`src/rtl/vending_controller_n.sv`:
```
// Vending transaction controller for N_ITEMS products: credit, per-item stock and prices,
// with cancel/refund, inactivity timeout, sold-out handling and coin rejection.
module vending_controller_n #(
  parameter int N_ITEMS = 4,
  parameter int PRICE_W = 8,
  parameter int STOCK_W = 4,
  parameter logic [N_ITEMS*PRICE_W-1:0] PRICES = {8'd75, 8'd50, 8'd35, 8'd25},
  parameter int INIT_STOCK = 5,
  parameter int TIMEOUT = 250_000_000,
  localparam int SEL_W = (N_ITEMS > 1) ? $clog2(N_ITEMS) : 1
) (
  input  logic                       clk,
  input  logic                       reset,
  input  logic                       coin_5,
  input  logic                       coin_10,
  input  logic                       coin_25,
  input  logic                       next_item,
  input  logic                       select,
  input  logic                       cancel,
  input  logic                       restock,
  output logic                       dispense,
  output logic [SEL_W-1:0]           dispense_item,
  output logic [PRICE_W-1:0]         change,
  output logic                       change_valid,
  output logic [SEL_W-1:0]           selected_item,
  output logic [1:0]                 state,
  output logic [PRICE_W-1:0]         total,
  output logic                       sold_out,
  output logic                       deny,
  output logic                       coin_reject,
  output logic [N_ITEMS*STOCK_W-1:0] stock_flat
);
  localparam int TMR_W = (TIMEOUT > 2) ? $clog2(TIMEOUT) : 1;
  localparam logic [PRICE_W:0] CREDIT_MAX = {1'b0, {PRICE_W{1'b1}}};

  typedef enum logic [1:0] {
    IDLE    = 2'b00,
    COLLECT = 2'b01,
    VEND    = 2'b10,
    REFUND  = 2'b11
  } state_t;

  state_t               state_q, state_d;
  logic [PRICE_W-1:0]   total_q, total_d, change_q, change_d;
  logic [SEL_W-1:0]     sel_q, sel_d, ditem_q, ditem_d;
  logic                 disp_q, disp_d, cv_q, cv_d;
  logic                 so_q, so_d, deny_q, deny_d, rej_q, rej_d;
  logic [STOCK_W-1:0]   stock_q [N_ITEMS];
  logic [STOCK_W-1:0]   stock_d [N_ITEMS];
  logic [TMR_W-1:0]     timer_q, timer_d;

  logic [PRICE_W-1:0]   coin_val, price_sel;
  logic [PRICE_W:0]     eff;
  logic                 coin_open, coin_ok, any_event;
  logic [1:0]           coin_cnt;

  // eff is the credit every same-cycle decision sees, so an accepted coin is never lost.
  always_comb begin
    coin_val = '0;
    if (coin_25)      coin_val = PRICE_W'(25);
    else if (coin_10) coin_val = PRICE_W'(10);
    else if (coin_5)  coin_val = PRICE_W'(5);
    coin_open = (state_q == IDLE) || (state_q == COLLECT);
    coin_ok   = coin_open && (coin_val != '0) &&
                (({1'b0, total_q} + {1'b0, coin_val}) <= CREDIT_MAX);
    eff       = {1'b0, total_q} + (coin_ok ? {1'b0, coin_val} : '0);
    coin_cnt  = {1'b0, coin_5} + {1'b0, coin_10} + {1'b0, coin_25};
    any_event = coin_5 | coin_10 | coin_25 | next_item | select | cancel;
    price_sel = PRICES[sel_q*PRICE_W +: PRICE_W];
  end

  always_comb begin
    state_d  = state_q;
    total_d  = total_q;
    change_d = change_q;
    sel_d    = sel_q;
    ditem_d  = ditem_q;
    disp_d   = 1'b0;
    cv_d     = 1'b0;
    so_d     = 1'b0;
    deny_d   = 1'b0;
    rej_d    = coin_cnt > {1'b0, coin_ok};
    stock_d  = stock_q;
    case (state_q)
      IDLE, COLLECT: begin
        if (cancel) begin
          if (state_q == COLLECT || eff != '0) begin
            state_d  = REFUND;
            change_d = eff[PRICE_W-1:0];
            cv_d     = 1'b1;
            total_d  = '0;
          end
        end else if (select) begin
          if (stock_q[sel_q] == '0 || eff < {1'b0, price_sel}) begin
            so_d    = (stock_q[sel_q] == '0);
            deny_d  = (stock_q[sel_q] != '0);
            total_d = eff[PRICE_W-1:0];
            if (eff != '0) state_d = COLLECT;
          end else begin
            state_d        = VEND;
            disp_d         = 1'b1;
            ditem_d        = sel_q;
            change_d       = PRICE_W'(eff - {1'b0, price_sel});
            cv_d           = 1'b1;
            total_d        = '0;
            stock_d[sel_q] = stock_q[sel_q] - STOCK_W'(1);
          end
        end else if (coin_ok) begin
          state_d = COLLECT;
          total_d = eff[PRICE_W-1:0];
        end else if (next_item) begin
          sel_d = (sel_q == SEL_W'(N_ITEMS - 1)) ? '0 : sel_q + SEL_W'(1);
        end else if (restock && state_q == IDLE) begin
          for (int i = 0; i < N_ITEMS; i++) stock_d[i] = STOCK_W'(INIT_STOCK);
        end else if (state_q == COLLECT && !any_event && timer_q == TMR_W'(TIMEOUT - 1)) begin
          state_d  = REFUND;
          change_d = total_q;
          cv_d     = 1'b1;
          total_d  = '0;
        end
      end
      default: state_d = IDLE;
    endcase
    // Idle counter only runs while staying in COLLECT with no front-panel activity.
    timer_d = (state_q == COLLECT && state_d == COLLECT && !any_event) ?
              timer_q + TMR_W'(1) : '0;
  end

  always_ff @(posedge clk) begin
    if (reset) begin
      state_q  <= IDLE;
      total_q  <= '0;
      change_q <= '0;
      sel_q    <= '0;
      ditem_q  <= '0;
      disp_q   <= 1'b0;
      cv_q     <= 1'b0;
      so_q     <= 1'b0;
      deny_q   <= 1'b0;
      rej_q    <= 1'b0;
      timer_q  <= '0;
      for (int i = 0; i < N_ITEMS; i++) stock_q[i] <= STOCK_W'(INIT_STOCK);
    end else begin
      state_q  <= state_d;
      total_q  <= total_d;
      change_q <= change_d;
      sel_q    <= sel_d;
      ditem_q  <= ditem_d;
      disp_q   <= disp_d;
      cv_q     <= cv_d;
      so_q     <= so_d;
      deny_q   <= deny_d;
      rej_q    <= rej_d;
      timer_q  <= timer_d;
      stock_q  <= stock_d;
    end
  end

  for (genvar i = 0; i < N_ITEMS; i++) begin : g_flat
    assign stock_flat[i*STOCK_W +: STOCK_W] = stock_q[i];
  end

  assign state         = state_q;
  assign total         = total_q;
  assign change        = change_q;
  assign change_valid  = cv_q;
  assign selected_item = sel_q;
  assign dispense      = disp_q;
  assign dispense_item = ditem_q;
  assign sold_out      = so_q;
  assign deny          = deny_q;
  assign coin_reject   = rej_q;

endmodule

```
`config.mk`:
```
export PLATFORM = ihp-sg13g2
export DESIGN_NAME = vending_controller_n
export DESIGN_NICKNAME = d
export VERILOG_FILES = /design/src/rtl/vending_controller_n.sv
export SDC_FILE = /design/constraint.sdc
export NUM_CORES = 1
export LEC_CHECK = 0
export ABC_AREA = 1
export ABC_CLOCK_PERIOD_IN_PS = 4100
export BUFFER_PORTS_ARGS = -buffer_cell sg13g2_buf_2
export CAP_MARGIN = 30
export CORE_ASPECT_RATIO = 0.75
export CORE_MARGIN = 20
export CORE_UTILIZATION = 55
export CTS_CLUSTER_SIZE = 5
export DETAILED_ROUTE_END_ITERATION = 8
export MAX_ROUTING_LAYER = Metal4
export PLACE_DENSITY = 0.76
export SLEW_MARGIN = 20
export SYNTH_ARGS = -nofsm -noshare
export SYNTH_HDL_FRONTEND = slang
export SYNTH_SLANG_ARGS = --single-unit
```
`constraint.sdc`:
```
create_clock -name clk -period 4.1 [get_ports clk]
set_input_delay 0.41 -clock clk [delete_from_list [all_inputs] [get_ports clk]]
set_output_delay 0.41 -clock clk [all_outputs]
set_load 0.03 [all_outputs]
```
==> results.yml, run 1 <==
run_status:
  outcome: "finished, violations left"
  failed_checks: "fanout limit"
routing:
  post-route-drc-count: 0
  detail_route.wl_per_cell_um: 21.68
  routed_via_density: 5.640
  metal4RoutedLength_um: 542
  initialDrtViolationCount: 233
  routed.top_layer: "Metal4"
  drt_wl_total_mm: 15.24
  route.metal3.wl_mm: 6.854
  wirelength_metal2_mm: 7.843
  drt_first_pass_iters: 5
  num_vias: 3965
  postRouteAntennaNets: 0
timing:
  skew_ns: 0.004916
  fin_crit_sh: 0.7167
  worstMarginPinSlew_ns: 0.4426
  period_minus_slack_ns: 2.938
  maxSlewHeadroom: 0.8235
  hold_viol: 0
  fin_setup_tns_ns: 0
  setup_viol: 0
  number_of_max_fanout_violations_in_the_final_report: 1
  fmax_mhz: 340.3
  grt_setup_unrepaired: "no"
  drv_slew: 0
flow_run:
  max_cap_violations: 0
pwr:
  peakVddDrop_v: 0.004069
  pwr_density_cell_mw_per_mm2: 274.4
  p_leak_nw: 309.3
  design_power_total_mw: 2.623
yosys:
  synth_cells: 561
  synth_top_cell_by_area: "dfrbpq_1"
  synth.most_common_cell: "nor2_1"
  synth.top_cell.area_share: 0.4340
  syn-cell-area_mm2: 0.008014
  commonest_cells_post_synth: "nor2_1, nand2_1, dfrbpq_1"
  ys_seq_elements: 71
  ys_seq_area_frac: 0.4340
  synth_area_per_cell_um2: 14.29
  ys.flop_type: "dfrbpq_1"
  synth.lib_cells_used.distinct: 31
  synth_area_leaders: "dfrbpq_1, nor2_1, nand2_1"
  synth.yosys.warnings: 1
grt:
  grt_first_pass_wirelength_mm: 24.66
  maximum_number_of_pins_on_one_net_before_global_route_repair: 17
  number_of_antenna_violations_at_the_first_check_in_global_routing: 0
  globalRouteTotalUtil: 0.1117
  grt_pass1_vias: 4080
  grt.overflow.total: 0
clocking:
  cts_made_buffers: 17
  clock_tree_from_tritoncts: "done"
  postCtsSetupRepairBufs: 0
  clkTransAtPathRegs_ns: 0.03
  postCtsHoldBufs: 0
  clock_tree.buffer_depth: 2
  clock-root-buffer: "buf_8"
  clk_latency_ns: 0.29
  post_cts.resized_instances: 0
  h_tree_depth: 4
  clock_sinks: 71
worst_setup_path:
  critPathArrivalTime_ns: 3.09
  critPathRequiredTime_ns: 4.25
  cp-start-kind: "register"
  crit_fanout: 8
  timing_worst_setup_path_type: "register to register"
  endpoint_kind: "register"
floorplanning:
  site_rows: 26
  die_area_mm2: 0.02593
  placeableCoreArea_mm2: 0.01368
  pin_count: 52
  tapcell.inserted: 0
  floorplan.die.width_um: 179.4
  die_y_um: 144.5
  floorplan.initialDensity: 0.5858
cells_and_area:
  num-fill-cells: 676
  fraction_of_final_layout_cells_with_drive_strength_greater_than_1: 0.2162
  area_growth_pct: 19.29
  n_antenna_cell: 0
  nets: 705
placement:
  hpwl_mm: 12.16
  place_congestion: 0.6172
  place.port_buffers: 51
min_path:
  hold_path_class: "register to register"
[cell families (layout without fill, tap and decap cells)]
| kind of cell | after synthesis | in the layout | share of synthesized area |
|---|---|---|---|
| AOI/OAI and AO/OA | 76 | 76 | 0.09211 |
| xor gates and xnor gates | 11 | 11 | 0.01992 |
| buffers and inverters | 85 | 157 | 0.08898 |
| DFF | 71 | 71 | 0.4340 |
| other | 1 | 71 | 0.0009056 |
| and+or+nand+nor | 317 | 317 | 0.3641 |
[where the power goes]
part           switching [mW]  internal (mW)
logic                   0.453          0.232
registers              0.0610           1.05
clock network           0.240          0.589
[flip-flops by register name (all words and copies together) (netlist names), 2 cells and up]
signal / count
timer_q: 28
stock_flat: 16
change: 8
total: 8
dispense_item: 2
selected_item: 2
state: 2
[per-layer routing]
| layer | up-vias | global-route usage |
|---|---|---|
| Metal5 | - | - |
| Metal4 | 0 | 0 |
| Metal3 | 122 | 0.1353 |
| Metal2 | 1745 | 0.1940 |
| Metal1 | 2098 | - |
[stage by stage]
step                area (um2)  instances  worst slack [ns]    util  hold slack [ns]
floorplan                 8522        631             1.576       -           0.2632
CTS                       9560        703             1.184  0.6988           0.2961
global route              9560        703            0.8539  0.6988           0.3049
finish                    9560        703             1.162  0.6988           0.2910
global placement          8762        677             1.141  0.6405           0.2780
detailed placement        8762        677            0.9819  0.6405           0.2873
[path summary, 6_finish.rpt]
check	from	end	slack, ns	depth (start not counted)
max reg2reg	total[2]	timer_q[11]	1.16	26
max	total[2]	timer_q[11]	1.16	26
min reg2reg	timer_q[0]	timer_q[0]	0.29	1
min	timer_q[0]	timer_q[0]	0.29	1
[placed cells by master, fill, tap and decap left out, types with 20 or more instances in the layout]
cell type	instances
o21ai_1	24
nand2_2	39
nand3_1	24
nand2_1	74
a21oi_1	37
nand4_1	20
tiehi	71
buf_2	51
inv_1	65
nor2_1	79
dfrbpq_1	71
[worst max-delay path, cell delays in order, from the launching register on]
cell,delay (ns)
dfrbpq_1,0.26
nand3_1,0.09
nand2_2,0.06
nand2_2,0.04
nand2_2,0.05
nand2_2,0.04
nand2_2,0.10
inv_4,0.05
nand2_2,0.06
nor2b_2,0.10
a21oi_2,0.11
o21ai_1,0.15
nand2_2,0.08
nand2_2,0.04
nand2_2,0.06
nand2_1,0.07
nand3_1,0.14
nand2_2,0.07
inv_1,0.07
nand2_2,0.05
nand3_1,0.18
nand2_2,0.12
nand2_2,0.07
nand2_2,0.07
nand3b_1,0.28
buf_1,0.27
nor3_2,0.11
[layout make-up]
class	count	area, um2	share of cell area
clock buffers	17	749.3	0.07838
clock inverters	9	48.99	0.005124
inverters	61	352.0	0.03682
multi-input cells	404	3816	0.3991
flip-flops and latches	71	3478	0.3638
tie cells	71	515.3	0.05390
repair buffers	70	600.6	0.06282
Note: power is estimated with default switching activity, not from simulation.
==> inputs of run 2 (changes only) <==
ABC_CLOCK_PERIOD_IN_PS = 2900   (was 4100)
clock period = 2.9 ns   (was 4.1 ns; I/O delays follow)
==> run 2 against run 1 <==
Against the previous run: the run still ends with fanout limit unresolved; cell count rose by 2.3%; first-iteration DRC count up 18%; die area unchanged; critical endpoint is now timer_q[27]; combinational power increased by 47%.
==> results.yml, run 2 (synthesis results as in run 1) <==
run_status:
  outcome: "finished, violations left"
  failed_checks: "fanout limit"
pwr:
  design_power_total_mw: 3.739
  peakVddDrop_v: 0.01057
  p_leak_nw: 301.0
  pwr_density_cell_mw_per_mm2: 384.9
clocking:
  clock_sinks: 71
  cts_made_buffers: 17
  clk_latency_ns: 0.29
  h_tree_depth: 4
  clock_tree_from_tritoncts: "done"
  clkTransAtPathRegs_ns: 0.03
  clock_tree.buffer_depth: 2
  clock-root-buffer: "buf_8"
timing:
  number_of_max_fanout_violations_in_the_final_report: 1
  period_minus_slack_ns: 2.671
  fin_ws_ns: 0.2290
  setup_viol: 0
  fin_crit_sh: 0.9210
  fin_setup_tns_ns: 0
  grt_setup_unrepaired: "no"
  skew_ns: 0.004137
  hold_viol: 0
  fmax_mhz: 374.4
  maxSlewHeadroom: 0.8266
  hold_slack_ns: 0.2257
  worstMarginPinSlew_ns: 0.4348
  drv_slew: 0
worst_setup_path:
  r2r_cells: 30
  cell_occurring_most_often_along_the_worst_timing_path: "nand2_2"
  crit_path_max_incr_delay_ns: 0.21
  critPathSlowestCell: "dfrbpq_1"
  timing_worst_setup_path_type: "register to register"
  crit_fanout: 4
  critPathRequiredTime_ns: 3.07
  endpoint_kind: "register"
  reg2reg_setup_slack_ns: 0.23
  reg2reg_from: "timer_q[0]"
  worstReg2RegEnd: "timer_q[27]"
  cp-start-kind: "register"
  critPathArrivalTime_ns: 2.84
grt:
  grt_first_pass_wirelength_mm: 24.62
  metal3_usage: 0.1361
  grt_busiest_layer: "Metal2"
  metal2_usage: 0.1920
  global_routing_usage_on_metal4: 0.0008466
  grt.overflow.total: 0
  maximum_number_of_pins_on_one_net_before_global_route_repair: 17
  number_of_antenna_violations_at_the_first_check_in_global_routing: 0
  globalRouteTotalUtil: 0.1116
  grt_pass1_vias: 4024
floorplanning:
  placeableCoreArea_mm2: 0.01368
  tapcell.inserted: 0
  site_rows: 26
  die_y_um: 144.5
  pin_count: 52
  floorplan.initialDensity: 0.5858
  floorplan.die.width_um: 179.4
  die_area_mm2: 0.02593
cells_and_area:
  nets: 721
  largest_register_ff_count: 28
  share_of_the_core_filled_with_cells_in_the_final_layout: 0.7099
  sequential_cell_area_mm2: 0.003485
  n_antenna_cell: 0
  num-fill-cells: 677
  most_common_library_cell_in_the_layout_ignoring_fill_and_taps: "nor2_1"
  combined_area_of_the_multi_input_logic_cells_mm2: 0.003823
  max_flop_register: "timer_q"
  fraction_of_final_layout_cells_with_drive_strength_greater_than_1: 0.2267
  area_growth_pct: 21.19
  finalNonFillerCells: 719
  final_design_instance_area_without_fill_mm2: 0.009712
  most-common-layout-cells: "nor2_1, nand2_1, tiehi, dfrbpq_1, inv_1"
flow_run:
  max_cap_violations: 0
routing:
  drt_first_pass_iters: 4
  post-route-drc-count: 0
  detail_route.wl_per_cell_um: 21.44
  num_vias: 4149
  routed_via_density: 5.771
  drt_wl_total_mm: 15.42
  initialDrtViolationCount: 274
  postRouteAntennaNets: 0
placement:
  dp_cells: 684
  place_congestion: 0.6206
  postPlaceCellArea_mm2: 0.008818
  dpl_ws_ns: 0.06726
  hpwl_mm: 12.19
  place.port_buffers: 51
min_path:
  worst_hold_path.num_cells: 3
  min_from: "cancel"
  hold_path_class: "input port to register"
  hold_path_end: "state[0]"
==> run 2: cell types whose count changed in the layout (fill, tap and decap cells not counted), sizes merged <==
cell,change
buf,+16
==> run 2: worst max path at each step <==
stage / startpoint / endpoint
2_1_floorplan: total[3] / timer_q[19]
3_3_place_gp: coin_10 / timer_q[5]
3_5_place_dp: coin_10 / timer_q[4]
4_1_cts: timer_q[0] / timer_q[27]
5_1_grt: timer_q[0] / timer_q[27]
6_report: timer_q[0] / timer_q[27]
==> run 2: per-layer routing <==
metal	vias to the layer above	wire [um]
Metal3	153	7007
Metal1	2134	-
Metal4	0	668
Metal5	-	0
Metal2	1862	7739
==> run 2: power by group <==
group,internal [mW],switching [mW],total [mW]
Clock,0.833,0.339,1.17
Sequential,1.49,0.0757,1.56
Combinational,0.341,0.664,1.01
Total,2.66,1.08,3.74
==> run 2: cell type report <==
cell class / count / area share
Multi-Input combinational cell: 404 / 0.3936
Sequential cell: 71 / 0.3589
Clock buffer: 17 / 0.07715
Timing Repair Buffer: 86 / 0.07603
Tie cell: 71 / 0.05305
Inverter: 61 / 0.03624
Clock inverter: 9 / 0.005044
==> run 2: what timing repair did <==
action / CTS / global route
setup buffers: 0 / 9
gates resized for setup: 0 / 6
setup endpoints to repair: 0 / 35
hold buffers: 0 / 0
==> run 2: worst max-delay path: cells and delay by family (launching register included) <==
kind,cells,cell delay (ns)
flops,1,0.21
buf+inv,2,0.07
xor+xnor,1,0.11
simple gates,27,2.15
